This design was run with a modified .lib file in place of the original IHP SG13G2 PDK's. Gate delays, capacitances and power were changed (see the excerpt below), so these are not the results of the original IHP SG13G2. The PDK's .lef, .gds and wire RC files are unchanged.

$ cat config.mk
export PLATFORM = ihp-sg13g2
export DESIGN_NAME = instruction_fetch
export DESIGN_NICKNAME = d
export VERILOG_FILES = /design/src/rtl/instruction_fetch.sv
export SDC_FILE = /design/constraint.sdc
export NUM_CORES = 1
export LEC_CHECK = 0
export ABC_AREA = 1
export ABC_CLOCK_PERIOD_IN_PS = 2130
export BUFFER_PORTS_ARGS = -buffer_cell sg13g2_buf_4
export CAP_MARGIN = 30
export CORE_UTILIZATION = 40
export DETAILED_ROUTE_END_ITERATION = 7
export GPL_TIMING_DRIVEN = 0
export LIB_FILES = /design/modified/sg13g2_stdcell_typ_1p20V_25C.lib
export PLACE_DENSITY = 0.7
export REMOVE_ABC_BUFFERS = 1
export SLEW_MARGIN = 40
export SYNTH_ARGS = -nofsm -noshare
export SYNTH_HDL_FRONTEND = slang
export SYNTH_SLANG_ARGS = --single-unit
$ cat constraint.sdc
create_clock -name clk -period 2.13 [get_ports clk]
set_clock_uncertainty 0.05 [all_clocks]
set_input_delay 0.3195 -clock clk [delete_from_list [all_inputs] [get_ports clk]]
set_output_delay 0.3195 -clock clk [all_outputs]
set_load 0.05 [all_outputs]
$ cat src/rtl/instruction_fetch.sv
// ----------------------------------------------------------------------------
// instruction_fetch
//
// MIPS instruction-fetch front end. This block owns the program counter and
// drives it straight into a combinational instruction memory. It captures the
// returned word into the IF/ID register together with its PC. It also handles
// stalls, branch/jump redirects, word alignment of redirect targets, and a
// halt instruction.
//
// Parameters:
//   RESET_PC   PC loaded on reset (bits [1:0] are forced to 00)
//   HALT_WORD  instruction word that stops fetching once captured
//
// Ports:
//   clk              rising-edge clock
//   reset            synchronous, active-high reset
//   imem_addr        instruction memory address (always equals PC)
//   imem_rdata       instruction memory read data, combinational from imem_addr
//   stall            hold PC and IF/ID contents
//   redirect         branch/jump taken this cycle
//   redirect_target  new PC when redirect is high
//   if_instr         IF/ID instruction
//   if_pc            PC of if_instr
//   if_pc_plus4      if_pc + 4 (modulo 2^32)
//   if_valid         IF/ID holds a real instruction
//   halted           fetch stopped on HALT_WORD
//   misalign_err     sticky: a redirect target had bits [1:0] != 0
//   fetch_count      instructions captured into IF/ID
//
// Build option:
//   IFETCH_PERF_CNT_EN  when defined, fetch_count counts every normal capture
//                       (the HALT_WORD capture included) and wraps at 2^32.
//                       When undefined, fetch_count is tied to 0.
// ----------------------------------------------------------------------------
module instruction_fetch #(
    parameter logic [31:0] RESET_PC  = 32'h0000_0000,
    parameter logic [31:0] HALT_WORD = 32'hFC00_0000
) (
    input  logic        clk,
    input  logic        reset,
    output logic [31:0] imem_addr,
    input  logic [31:0] imem_rdata,
    input  logic        stall,
    input  logic        redirect,
    input  logic [31:0] redirect_target,
    output logic [31:0] if_instr,
    output logic [31:0] if_pc,
    output logic [31:0] if_pc_plus4,
    output logic        if_valid,
    output logic        halted,
    output logic        misalign_err,
    output logic [31:0] fetch_count
);

    typedef enum logic [1:0] {
        BOOT = 2'd0,
        RUN  = 2'd1,
        HALT = 2'd2
    } state_t;

    // Force the low bits of the reset vector to zero. This keeps the memory
    // word-aligned even if the parameter is misconfigured.
    localparam logic [31:0] RESET_PC_ALIGNED = {RESET_PC[31:2], 2'b00};

    state_t      state;
    logic [31:0] pc;
    logic [31:0] pc_plus4;
    logic        capture;

    assign imem_addr = pc;
    assign pc_plus4  = pc + 32'd4;   // wraps naturally at 2^32

    // A normal capture happens only in RUN, when neither redirect nor stall
    // is active. Redirect takes priority over stall.
    assign capture = (state == RUN) && !redirect && !stall;

    // NOTE: all state here is clocked, so it uses non-blocking assignments.
    // Every register reads the pre-edge values of the others, which is what
    // the hardware does.
    always_ff @(posedge clk) begin
        if (reset) begin
            state        <= BOOT;
            pc           <= RESET_PC_ALIGNED;
            if_instr     <= '0;
            if_pc        <= '0;
            if_pc_plus4  <= '0;
            if_valid     <= 1'b0;
            halted       <= 1'b0;
            misalign_err <= 1'b0;
        end else begin
            case (state)
                // One idle cycle after reset. Stall and redirect are ignored.
                BOOT: begin
                    if_valid <= 1'b0;
                    state    <= RUN;
                end

                RUN: begin
                    if (redirect) begin
                        // The wrong-path fetch is dropped as a bubble. The
                        // IF/ID data fields keep their old values.
                        pc       <= {redirect_target[31:2], 2'b00};
                        if_valid <= 1'b0;
                        if (redirect_target[1:0] != 2'b00) begin
                            misalign_err <= 1'b1;
                        end
                    end else if (!stall) begin
                        if_instr    <= imem_rdata;
                        if_pc       <= pc;
                        if_pc_plus4 <= pc_plus4;
                        if_valid    <= 1'b1;
                        // The halt word is delivered downstream. The PC
                        // stays parked on its address.
                        if (imem_rdata == HALT_WORD) begin
                            state <= HALT;
                        end else begin
                            pc <= pc_plus4;
                        end
                    end
                end

                // Terminal state. Only reset leaves it.
                HALT: begin
                    if_valid <= 1'b0;
                    halted   <= 1'b1;
                end

                default: state <= BOOT;
            endcase
        end
    end

`ifdef IFETCH_PERF_CNT_EN
    always_ff @(posedge clk) begin
        if (reset) begin
            fetch_count <= '0;
        end else if (capture) begin
            fetch_count <= fetch_count + 32'd1;
        end
    end
`else
    assign fetch_count = 32'd0;

    logic unused_capture;
    assign unused_capture = capture;
`endif

endmodule

$ cat ihp-sg13g2_excerpts/config.mk
# Excerpt of ihp-sg13g2/config.mk
# The design's config.mk overrides what is set with ?=.
export DONT_USE_CELLS += \
sg13g2_lgcp_1 \
sg13g2_sighold \
sg13g2_slgcp_1 \
sg13g2_dfrbp_2
export IO_PLACER_V ?= Metal2
export IO_PLACER_H ?= Metal3
export CORE_MARGIN ?= 17.5
export PLACE_DENSITY ?= 0.65
export MIN_ROUTING_LAYER    ?= Metal2
export MAX_ROUTING_LAYER    ?= Metal5
$ cat ihp-sg13g2_excerpts/tech.lef
# Excerpt of ihp-sg13g2/lef/sg13g2_tech.lef
LAYER Metal2
  TYPE ROUTING ;
  DIRECTION VERTICAL ;
  PITCH 0.48 ;
  WIDTH 0.20 ;
END Metal2
LAYER Metal3
  TYPE ROUTING ;
  DIRECTION HORIZONTAL ;
  PITCH 0.42 ;
  WIDTH 0.20 ;
END Metal3
LAYER Metal4
  TYPE ROUTING ;
  DIRECTION VERTICAL ;
  PITCH 0.48 ;
  WIDTH 0.20 ;
END Metal4
LAYER Metal5
  TYPE ROUTING ;
  DIRECTION HORIZONTAL ;
  PITCH 0.42 ;
  WIDTH 0.20 ;
END Metal5
# Excerpt of ihp-sg13g2/lef/sg13g2_stdcell.lef
SITE CoreSite
  CLASS CORE ;
  SIZE 0.48 BY 3.78 ;
END CoreSite
$ cat ihp-sg13g2_excerpts/setRC.tcl
# Excerpt of ihp-sg13g2/setRC.tcl
# Resistance in kohm and capacitance in pF, per um of wire. Final timing uses extracted values instead.
set_layer_rc -layer Metal2 -resistance 2.53519E-03 -capacitance 1.69121E-04
set_layer_rc -layer Metal3 -resistance 1.54329E-03 -capacitance 1.82832E-04
set_layer_rc -layer Metal4 -resistance 6.31424E-04 -capacitance 1.66454E-04
set_layer_rc -layer Metal5 -resistance 6.84051E-04 -capacitance 8.57431E-05
set_wire_rc -signal -resistance 2.07259E-03 -capacitance 1.73072E-04
set_wire_rc -clock -resistance 2.48603E-03 -capacitance 1.44812E-04
$ cat ihp-sg13g2_excerpts/modified/cells.lib
/* modified .lib (not the original values) */
/* Excerpt of the modified library that the flow read. Cells: for some kinds of gate, the type with
   the most total area after synthesis (run 1). It also covers part of the worst setup path after
   synthesis (run 1). Some of that path's arcs have their delay table, with only the index points
   near the path's slews and loads. Further tables are examples, with their first few index points
   only. Everything else is left out. */
/* /design/modified/sg13g2_stdcell_typ_1p20V_25C.lib (modified) */
library (sg13g2_stdcell_typ_1p20V_25C) {
  delay_model : table_lookup;
  capacitive_load_unit (1,pf);
  leakage_power_unit : "1pW";
  time_unit : "1ns";
  voltage_unit : "1V";
  nom_voltage : 1.2;
  power_lut_template (POWER_7x7ds1) {
    variable_1 : input_transition_time;
    variable_2 : total_output_net_capacitance;
  }
  lu_table_template (TIMING_DELAY_7x7ds1) {
    variable_1 : input_net_transition;
    variable_2 : total_output_net_capacitance;
  }
  power_lut_template (passive_POWER_7x1ds1) {
    variable_1 : input_transition_time;
  }
  cell (sg13g2_a21oi_1) {
    area : 9.072;
    cell_leakage_power : 101.885;
    pin (Y) {
      direction : "output";
      function : "!((A1*A2)+B1)";
      timing () {
        related_pin : "A1";
        timing_sense : negative_unate;
        timing_type : combinational;
        cell_rise (TIMING_DELAY_7x7ds1) {
          index_1 ("0.0186, 0.0966");
          index_2 ("0.001, 0.0234, 0.039");
          values ( \
            "0.050663, 0.192999, 0.290235", \
            "0.0784596, 0.228055, 0.325749" \
          );
        }
      }
      internal_power () {
        related_pin : "B1";
        rise_power (POWER_7x7ds1) {
          index_1 ("0.0186, 0.0966");
          index_2 ("0.001, 0.0234, 0.039");
          values ( \
            "0.00218273, 0.00261823, 0.00257806", \
            "0.00212488, 0.00237601, 0.00242276" \
          );
        }
      }
    }
    pin (A1) {
      direction : "input";
      capacitance : 0.00289336;
    }
    pin (A2) {
      direction : "input";
      capacitance : 0.00292751;
    }
    pin (B1) {
      direction : "input";
      capacitance : 0.00276316;
    }
  }
  cell (sg13g2_and2_1) {
    area : 9.072;
    cell_leakage_power : 103.208;
    pin (X) {
      direction : "output";
      function : "(A*B)";
      timing () {
        related_pin : "A";
        timing_sense : positive_unate;
        timing_type : combinational;
        cell_rise (TIMING_DELAY_7x7ds1) {
          index_1 ("0.0186, 0.0966");
          index_2 ("0.001, 0.0234");
          values ( \
            "0.053701, 0.109416", \
            "0.0797746, 0.136278" \
          );
        }
      }
    }
    pin (A) {
      direction : "input";
      capacitance : 0.00292394;
    }
    pin (B) {
      direction : "input";
      capacitance : 0.00291654;
    }
  }
  cell (sg13g2_buf_1) {
    area : 7.2576;
    cell_leakage_power : 78.3251;
    pin (X) {
      direction : "output";
      function : "A";
    }
    pin (A) {
      direction : "input";
      capacitance : 0.00181071;
    }
  }
  cell (sg13g2_buf_16) {
    area : 45.36;
    pin (X) {
      direction : "output";
      function : "A";
      timing () {
        related_pin : "A";
        timing_sense : positive_unate;
        timing_type : combinational;
        cell_rise (TIMING_DELAY_7x7ds1) {
          index_1 ("0.3294, 0.6408");
          index_2 ("0.001, 0.3744");
          values ( \
            "0.145855, 0.223222", \
            "0.192214, 0.279303" \
          );
        }
      }
    }
    pin (A) {
      direction : "input";
      capacitance : 0.0136399;
    }
  }
  cell (sg13g2_dfrbpq_1) {
    area : 48.9888;
    cell_leakage_power : 326.73;
    pin (Q) {
      direction : "output";
      function : "IQ";
      timing () {
        related_pin : "CLK";
        timing_sense : non_unate;
        timing_type : rising_edge;
        cell_rise (TIMING_DELAY_7x7ds1) {
          index_1 ("0.0186, 0.0966");
          index_2 ("0.039, 0.0648");
          values ( \
            "0.339036, 0.43103", \
            "0.388012, 0.479547" \
          );
        }
      }
    }
    pin (CLK) {
      direction : "input";
      capacitance : 0.00271429;
      internal_power () {
        rise_power (passive_POWER_7x1ds1) {
          index_1 ("0.0186, 0.0966, 0.174");
          values ( \
            "0.0111573, 0.0107671, 0.0107938" \
          );
        }
      }
    }
    pin (D) {
      direction : "input";
      capacitance : 0.00139123;
    }
    pin (RESET_B) {
      direction : "input";
      capacitance : 0.00498493;
    }
    ff (IQ,IQN) {
      clear : "RESET_B'";
      clocked_on : "CLK";
      next_state : "D";
    }
  }
  cell (sg13g2_inv_1) {
    area : 5.4432;
    cell_leakage_power : 42.8422;
    pin (Y) {
      direction : "output";
      function : "!(A)";
      timing () {
        related_pin : "A";
        timing_sense : negative_unate;
        timing_type : combinational;
        cell_rise (TIMING_DELAY_7x7ds1) {
          index_1 ("0.0186, 0.0966");
          index_2 ("0.001, 0.0234");
          values ( \
            "0.0178913, 0.0738603", \
            "0.0346551, 0.11082" \
          );
        }
      }
    }
    pin (A) {
      direction : "input";
      capacitance : 0.00326889;
    }
  }
  cell (sg13g2_nand2_1) {
    area : 7.2576;
    cell_leakage_power : 68.2463;
    pin (Y) {
      direction : "output";
      function : "!(A*B)";
    }
    pin (A) {
      direction : "input";
      capacitance : 0.00236646;
    }
    pin (B) {
      direction : "input";
      capacitance : 0.00244206;
    }
  }
  cell (sg13g2_nand2_2) {
    area : 10.8864;
    pin (Y) {
      direction : "output";
      function : "!(A*B)";
      timing () {
        related_pin : "A";
        timing_sense : negative_unate;
        timing_type : combinational;
        cell_fall (TIMING_DELAY_7x7ds1) {
          index_1 ("0.0186, 0.0966, 0.174, 0.3294");
          index_2 ("0.001, 0.0468");
          values ( \
            "0.0346988, 0.160609", \
            "0.0608302, 0.212356", \
            "0.0755743, 0.257304", \
            "0.0954194, 0.328021" \
          );
        }
      }
    }
    pin (A) {
      direction : "input";
      capacitance : 0.00458513;
    }
    pin (B) {
      direction : "input";
      capacitance : 0.00468477;
    }
  }
  cell (sg13g2_nor2_1) {
    area : 7.2576;
    cell_leakage_power : 73.8019;
    pin (Y) {
      direction : "output";
      function : "!(A+B)";
    }
    pin (A) {
      direction : "input";
      capacitance : 0.0022501;
    }
    pin (B) {
      direction : "input";
      capacitance : 0.0021601;
    }
  }
  cell (sg13g2_nor3_2) {
    area : 16.3296;
    pin (Y) {
      direction : "output";
      function : "!(A+B+C)";
      timing () {
        related_pin : "C";
        timing_sense : negative_unate;
        timing_type : combinational;
        cell_rise (TIMING_DELAY_7x7ds1) {
          index_1 ("0.0186, 0.0966");
          index_2 ("0.001, 0.0468");
          values ( \
            "0.0402792, 0.220568", \
            "0.0604888, 0.24607" \
          );
        }
      }
    }
    pin (A) {
      direction : "input";
      capacitance : 0.00426217;
    }
    pin (B) {
      direction : "input";
      capacitance : 0.00425633;
    }
    pin (C) {
      direction : "input";
      capacitance : 0.00412317;
    }
  }
  cell (sg13g2_o21ai_1) {
    area : 9.072;
    cell_leakage_power : 75.984;
    pin (Y) {
      direction : "output";
      function : "!((A1+A2)*B1)";
      timing () {
        related_pin : "A1";
        timing_sense : negative_unate;
        timing_type : combinational;
        cell_rise (TIMING_DELAY_7x7ds1) {
          index_1 ("0.0186, 0.0966");
          index_2 ("0.001, 0.0234");
          values ( \
            "0.0487943, 0.163248", \
            "0.0696043, 0.186903" \
          );
        }
      }
      internal_power () {
        related_pin : "B1";
        rise_power (POWER_7x7ds1) {
          index_1 ("0.0186, 0.0966, 0.174");
          index_2 ("0.001, 0.0234, 0.039");
          values ( \
            "0.00162257, 0.00211461, 0.00210731", \
            "0.00147563, 0.00188848, 0.00192582", \
            "0.00161769, 0.00174989, 0.00188053" \
          );
        }
      }
    }
    pin (A1) {
      direction : "input";
      capacitance : 0.00374242;
    }
    pin (A2) {
      direction : "input";
      capacitance : 0.00370807;
    }
    pin (B1) {
      direction : "input";
      capacitance : 0.00356269;
    }
  }
  cell (sg13g2_or2_2) {
    area : 10.8864;
    cell_leakage_power : 142.901;
    pin (X) {
      direction : "output";
      function : "(A+B)";
      timing () {
        related_pin : "A";
        timing_sense : positive_unate;
        timing_type : combinational;
        cell_rise (TIMING_DELAY_7x7ds1) {
          index_1 ("0.0186, 0.0966, 0.174");
          index_2 ("0.001, 0.0468, 0.078");
          values ( \
            "0.0645801, 0.134041, 0.176386", \
            "0.104878, 0.175085, 0.217413", \
            "0.132407, 0.204692, 0.24695" \
          );
        }
      }
    }
    pin (A) {
      direction : "input";
      capacitance : 0.00265258;
    }
    pin (B) {
      direction : "input";
      capacitance : 0.00246632;
    }
  }
  cell (sg13g2_tiehi) {
    area : 7.2576;
    cell_leakage_power : 32.517;
    pin (L_HI) {
      direction : "output";
      function : "1";
    }
  }
  cell (sg13g2_xnor2_1) {
    area : 14.5152;
    cell_leakage_power : 151.918;
    pin (Y) {
      direction : "output";
      function : "!(A^B)";
      timing () {
        related_pin : "A";
        timing_sense : non_unate;
        timing_type : combinational;
        cell_rise (TIMING_DELAY_7x7ds1) {
          index_1 ("0.0186, 0.0966, 0.174");
          index_2 ("0.001, 0.0234, 0.039");
          values ( \
            "0.0723468, 0.247932, 0.367542", \
            "0.108977, 0.290715, 0.410809", \
            "0.131733, 0.327668, 0.448799" \
          );
        }
      }
    }
    pin (A) {
      direction : "input";
      capacitance : 0.00624019;
    }
    pin (B) {
      direction : "input";
      capacitance : 0.00564802;
    }
  }
}
(results with the modified .lib)
==> Use of the excerpt's cells after synthesis (run 1) <==
{ "synth_cell_usage": {"columns": ["cell", "n", "total_area_um2"], "rows": [
  ["dfrbpq_1", 127, 6221.6],
  ["a21oi_1", 139, 1261.0],
  ["o21ai_1", 112, 1016.1],
  ["buf_1", 80, 580.6],
  ["inv_1", 93, 506.2],
  ["nor2_1", 56, 406.4],
  ["xnor2_1", 15, 217.7],
  ["nand2_1", 18, 130.6],
  ["nand2_2", 7, 76.2],
  ["nor3_2", 3, 49.0],
  ["buf_16", 1, 45.4],
  ["and2_1", 4, 36.3],
  ["or2_2", 1, 10.9],
  ["tiehi", 1, 7.3],
  ["types not in the excerpt (17)", 62, 802.0],
  ["all cells", 719, 11367.2]
]} }

==> Slew, load and delay along the worst setup path after synthesis (run 1) <==
OpenSTA, ideal clock, no wires.
{ "synth_path_start": {"path_kind": "reg-to-reg", "launch_clock_arrival_ns": 0.0000} }
{ "synth_arcs": {"columns": ["cell", "pins", "edge_in_out", "input_transition_ns", "output_load_pF", "cell_delay_ns"], "rows": [
  ["dfrbpq_1", "CLK to Q", "rise to rise", 0.0000, 0.0639, 0.4161],
  ["buf_16", "A to X", "rise to rise", 0.3396, 0.0184, 0.1510],
  ["nand2_2", "A to Y", "rise to fall", 0.0324, 0.0152, 0.0797],
  ["nor4_2", "D to Y", "fall to rise", 0.1179, 0.0103, 0.1295],
  ["nand2_2", "A to Y", "rise to fall", 0.1362, 0.0117, 0.1074],
  ["nor4_2", "D to Y", "fall to rise", 0.1007, 0.0069, 0.1073],
  ["nand2_2", "A to Y", "rise to fall", 0.1104, 0.0149, 0.1110],
  ["nor4_2", "D to Y", "fall to rise", 0.1140, 0.0126, 0.1405],
  ["nand2_2", "A to Y", "rise to fall", 0.1511, 0.0117, 0.1115],
  ["nor4_2", "D to Y", "fall to rise", 0.1007, 0.0154, 0.1524],
  ["nand2_2", "A to Y", "rise to fall", 0.1689, 0.0063, 0.0954],
  ["nor4_2", "D to Y", "fall to rise", 0.0703, 0.0156, 0.1457],
  ["nand2_2", "A to Y", "rise to fall", 0.1687, 0.0118, 0.1171],
  ["nor4_2", "D to Y", "fall to rise", 0.0892, 0.0124, 0.1338],
  ["nand2_2", "A to Y", "rise to fall", 0.1477, 0.0134, 0.1168],
  ["nor2_2", "B to Y", "fall to rise", 0.1085, 0.0085, 0.0709],
  ["nor2_2", "B to Y", "rise to fall", 0.0590, 0.0061, 0.0333],
  ["nor3_2", "C to Y", "fall to rise", 0.0269, 0.0043, 0.0555],
  ["nor2b_2", "A to Y", "rise to fall", 0.0592, 0.0041, 0.0303],
  ["nor2b_2", "A to Y", "fall to rise", 0.0216, 0.0043, 0.0360],
  ["nor2b_2", "A to Y", "rise to fall", 0.0322, 0.0014, 0.0208]
]} }
{ "synth_path_end": {"arrival_ns": 2.3620, "required_time_ns": 1.9303, "slack_ns": -0.4318} }

(results with the modified .lib)
==> results of run 1 <==
## critical path: stages, from the launching register on
cell and delay, ns:
dfrbpq_2 0.24, inv_2 0.05, nor4_2 0.14, nand2_2 0.11, nor4_2 0.13, buf_1 0.10, nand2_2 0.07, nor4_2 0.09
buf_2 0.10, nand2_2 0.07, nor4_2 0.14, nand2_2 0.11, nor4_2 0.15, nand2_2 0.11, nor4_2 0.16, nand2_2 0.15
nor2_2 0.08, nor2_2 0.04, nor3_2 0.06, nor2b_2 0.04, nor2b_2 0.04, nor2b_2 0.02
## final timing paths
check	startpoint	end	slack, ns	depth (start not counted)
setup / recovery	imem_addr[5]	imem_addr[31]	-0.25	21
hold / removal	imem_rdata[28]	if_instr[28]	0.13	3
setup reg to reg	imem_addr[5]	imem_addr[31]	-0.25	21
hold reg to reg	if_pc_plus4[3]	if_pc_plus4[3]	0.29	2
## layer usage
| layer | share of wire, % | vias up | track usage, % |
|---|---|---|---|
| Metal5 | 0 | - | 0 |
| Metal1 | - | 3222 | - |
| Metal4 | 1.3 | 0 | 0.108 |
| Metal3 | 42 | 69 | 14.5 |
| Metal2 | 57 | 2685 | 25.1 |
## cell usage after synthesis, types with 4 or more instances
cell / instances
a221oi_1: 7
nor4_1: 6
nand2_1: 18
a21oi_1: 139
nor2_2: 7
o21ai_1: 112
nor3_1: 8
nand2_2: 7
buf_1: 80
and2_1: 4
xnor2_1: 15
a21o_1: 5
inv_1: 93
dfrbpq_1: 127
nor2_1: 56
nor4_2: 6
nand3_1: 4
## power by group through the flow
stage	clock (mW)	sequential, mW	combinational (mW)
after floorplan	0	3.70	0.276
after global placement	0	3.50	0.820
after detailed placement	0	3.50	0.836
after CTS	3.48	3.48	0.849
after global routing	3.60	3.49	0.920
final	3.45	3.48	0.855
## cells by family after synthesis
group,synth area share (%)
compound gates,21.6
xor+xnor,2.04
buf+inv,11.1
flops,54.7
other cells,0.128
simple gates,10.4
## state kept, by name, summed over array words and instances (netlist names)
name and flops:
if_instr 32, if_valid 1, halted 1, state 2
misalign_err 1, if_pc_plus4 30, imem_addr 30, if_pc 30
## stage by stage
step	total power, mW	instance area [sq um]	hold WS, ns	setup slack [ns]	utilization, %
after global placement	4.32	14600	0.284	-4.49	52.2
final	7.79	17400	0.130	-0.247	62.1
after detailed placement	4.34	15100	0.287	-0.713	54.1
after floorplan	3.97	11800	0.312	-2.42	-
after global routing	8.01	17400	0.0999	-0.443	62.1
after CTS	7.81	17400	0.111	-0.311	62.2
## repair_timing
action,4_1_cts,5_1_grt
endpoints found under the setup margin,32,40
setup buffers,102,16
resized for setup,18,33
hold buffers,0,0
hold endpoints to repair,0,0
pin swaps,16,19
## area by class of cell
| cell class | count | area [sq um] |
|---|---|---|
| flip-flops and latches | 127 | 6230 |
| inverters | 94 | 521 |
| tie cells | 165 | 1200 |
| repair buffers | 334 | 3900 |
| multi-input cells | 408 | 3990 |
| fillers | 1473 | 10600 |
| clock buffers | 50 | 1520 |
==> impl_metrics.toml, run 1 <==
[synthesis]
synth.top_cell.area_share_pct = 54.7
syn_avg_cell_area_sq_um = 15.8
yosys_warnings = 1
ys_seq_elements = 127
yosys.area.top_type = "dfrbpq_1"
synth_seq_area_share_pct = 54.7
ys.flop_type = "dfrbpq_1"
synth_area_sq_um = 11400
synthCells = 719
yosys-top-cells-area = "dfrbpq_1 55%, a21oi_1 11%, o21ai_1 8.9%, buf_1 5.1%, inv_1 4.5%"
ys_types = 31

[worst_setup_path]
crit_fanout = 5
cp-start-kind = "register"
worstPathArrival_ns = 2.49
crit_type = "reg2reg"
worst_ep_required_time_ns = 2.25
cp-end-kind = "register"

[sta]
tns_ns = -3.58
relSlewSlack_pct = 90.8
drv_slew = 0
rsz0062_at_grt = "true"
setup_violations = 22
hold_viol = 0
fin_ws_ns = -0.247
tightest_slew_ns = 0.230
min_period_ns = 2.38
finalCritPeriodShare_pct = 112
drv_fanout = 1
clock.fmax_mhz = 421

[route]
wl_per_cell_um = 25.1
wl_metal3_um = 12400
antenna_left = 0
first_iter_violations = 200
first_pass_iters = 4
wirelength_um = 29600
wl_metal2_um = 16700
drcViolationCount = 0
wl_metal4_um = 375
via_count = 5976
avgViaCountPerCell = 5.07

[floorplan]
io_pins = 231
dieArea_sq_um = 41400
core_sq_um = 27900
chipWidth_um = 204
die_y_um = 204
taps = 0
initial_core_util_pct = 40.7
rows = 44

[power_and_ir_drop]
switching_power_mw = 1.42
combPwrFrac_pct = 11.0
leakage_nw = 481
seq_power_share_pct = 44.7
p_clk_share_pct = 44.3
ir_worst_vdd_mv = 12.0
powerDensity_nw_per_um2 = 449
intPower_mw = 6.37
swShare_pct = 18.3

[finish]
final_cells = 1178
area_growth_pct = 52.7
drive_gt1_share_pct = 26.9
nets = 1247
layout_common_cells = "193 x buf_4, 129 x a21oi_1, 129 x buf_1"
final_common_cell = "buf_4"
antenna_cells = 0

[global_route]
grt_pass1_wl_um = 45300
globalRouteOverflowTotal = 0
grt_pass1_vias = 6345
gr-usage-all-layers_pct = 9.63
antenna_found_initial = 0
grt_max_degree = 17

[placed_design]
placed_cells = 1058
dp_hpwl_um = 22800
gp_congestion = 0.513
io_buffer_count = 192

[run_status]
run_status = "finished, violations left"
violations = "max-fanout violations, negative setup slack"

[clock_network]
cts.path.max_buffers = 3
cts_made_buffers = 49
cts_tree = "done"
clk_latency_ns = 0.31
cts_num_sinks = 127
htree_levels = 5
cts_root_buf = "buf_8"
path_clk_slew_ns = 0.02

[worst_hold_path]
hold_class = "in2reg"

[job]
maxCapViolations = 0
(Power assumes the default switching activity.)
==> inputs of run 2 (changes only) <==
Settings changed: SKIP_CTS_REPAIR_TIMING set to 1.
(results with the modified .lib)
==> run 2 against run 1 <==
Compared with the run above: the run still ends with max-fanout violations, negative setup slack unresolved; final area down 2.6%; flip-flop and latch count unchanged; combinational power down 0.8%; setup slack worse by 0.29 ns; clock-buffer cell count unchanged; die area unchanged; register-to-register slack worse by 0.29 ns; total power about the same; critical path depth down 3; sequential power about the same; routed wire length down 2.8%; sequential share of layout area up 0.91 points; critical path type unchanged; largest cell class unchanged.
==> impl_metrics.toml, run 2 (synthesized netlist as in run 1, its figures left out) <==
[finish]
layout_common_cells = "193 x buf_4, 136 x a21oi_1, 127 x tiehi"
largest_reg_flops = 32
drive_gt1_share_pct = 25.6
area_growth_pct = 48.8
nets = 1205
final_common_cell = "buf_4"
final_cells = 1136
antenna_cells = 0
final_util_pct = 60.5
regMostFlops = "if_instr"

[global_route]
grt_pass1_vias = 5967
grt_max_degree = 17
globalRouteOverflowTotal = 0
antenna_found_initial = 0
gr-usage-all-layers_pct = 9.07
grt_pass1_wl_um = 42600

[sta]
drv_slew = 0
drv_fanout = 1
hold_viol = 0
finalCritPeriodShare_pct = 125
relSlewSlack_pct = 91.0
clock.fmax_mhz = 374
setup_violations = 23
fin_ws_ns = -0.542
tightest_slew_ns = 0.225
rsz0062_at_grt = "true"
min_period_ns = 2.67
timing.hold.ws_ns = 0.130
tns_ns = -7.51

[power_and_ir_drop]
leakage_nw = 492
ir_worst_vdd_mv = 11.8
powerDensity_nw_per_um2 = 460
power.total_mw = 7.79

[route]
first_iter_violations = 215
wirelength_um = 28700
avgViaCountPerCell = 5.10
first_pass_iters = 4
antenna_left = 0
via_count = 5791
wl_per_cell_um = 25.3
drcViolationCount = 0

[floorplan]
taps = 0
core_sq_um = 27900
io_pins = 231
dieArea_sq_um = 41400
initial_core_util_pct = 40.7
rows = 44
chipWidth_um = 204
die_y_um = 204

[worst_setup_path]
worst_ep_required_time_ns = 2.24
crit_fanout = 4
worstPathArrival_ns = 2.78
crit_type = "reg2reg"
cp-start-kind = "register"
cp-end-kind = "register"

[clock_network]
cts.path.max_buffers = 3
cts_tree = "done"
cts_num_sinks = 127
htree_levels = 5
clk_latency_ns = 0.31
cts_made_buffers = 49
cts_root_buf = "buf_8"
path_clk_slew_ns = 0.02

[run_status]
violations = "max-fanout violations, negative setup slack"
run_status = "finished, violations left"

[placed_design]
placed_cells = 1058
gp_congestion = 0.513
io_buffer_count = 192
dp_hpwl_um = 22800

[worst_hold_path]
hold_class = "in2reg"

[job]
maxCapViolations = 0
-- run 2: power breakdown --
group          switching [mW]  total, mW  internal, mW
clock                   0.822       3.46          2.63
combinational           0.543      0.848         0.305
sequential             0.0551       3.48          3.43
-- run 2: per-stage QoR --
step	setup slack, ns	area (sq um)
after floorplan	-2.42	11800
after global placement	-4.49	14600
after detailed placement	-0.713	15100
after CTS	-0.726	16600
after global routing	-0.761	16900
final	-0.542	16900
-- run 2: path summary, 6_finish.rpt --
| path | start | to | slack, ns | depth (start not counted) |
|---|---|---|---|---|
| max | imem_addr[3] | imem_addr[29] | -0.54 | 18 |
| min | imem_rdata[28] | if_instr[28] | 0.13 | 3 |
| max reg2reg | imem_addr[3] | imem_addr[29] | -0.54 | 18 |
| min reg2reg | if_pc_plus4[3] | if_pc_plus4[3] | 0.29 | 2 |
-- run 2: worst max-delay path, cell delays in order (launching register included) --
cell	delay, ns
dfrbpq_2	0.27
nand2_2	0.10
nor4_2	0.17
nand2_2	0.13
nor4_2	0.12
nand2_2	0.12
nor4_2	0.17
nand2_2	0.12
nor4_2	0.18
nand2_2	0.12
nor4_2	0.20
nand2_2	0.14
nor4_2	0.19
nand2_2	0.16
nor2_1	0.12
nor3_2	0.05
nor2_2	0.04
nor2_2	0.03
nor2_2	0.03
-- run 2: layout make-up --
type,count,area (sq um)
flip-flops and latches,127,6230
tie cells,165,1200
repair buffers,292,3520
clock buffers,50,1520
multi-input cells,408,3930
inverters,94,515
fillers,1485,11000
-- run 2: layer usage --
layer | vias up | wire length [um] | track usage (%)
Metal1 | 3131 | - | -
Metal2 | 2579 | 16000 | 23.2
Metal3 | 81 | 12200 | 14.1
Metal4 | 0 | 552 | 0
Metal5 | - | 0 | 0
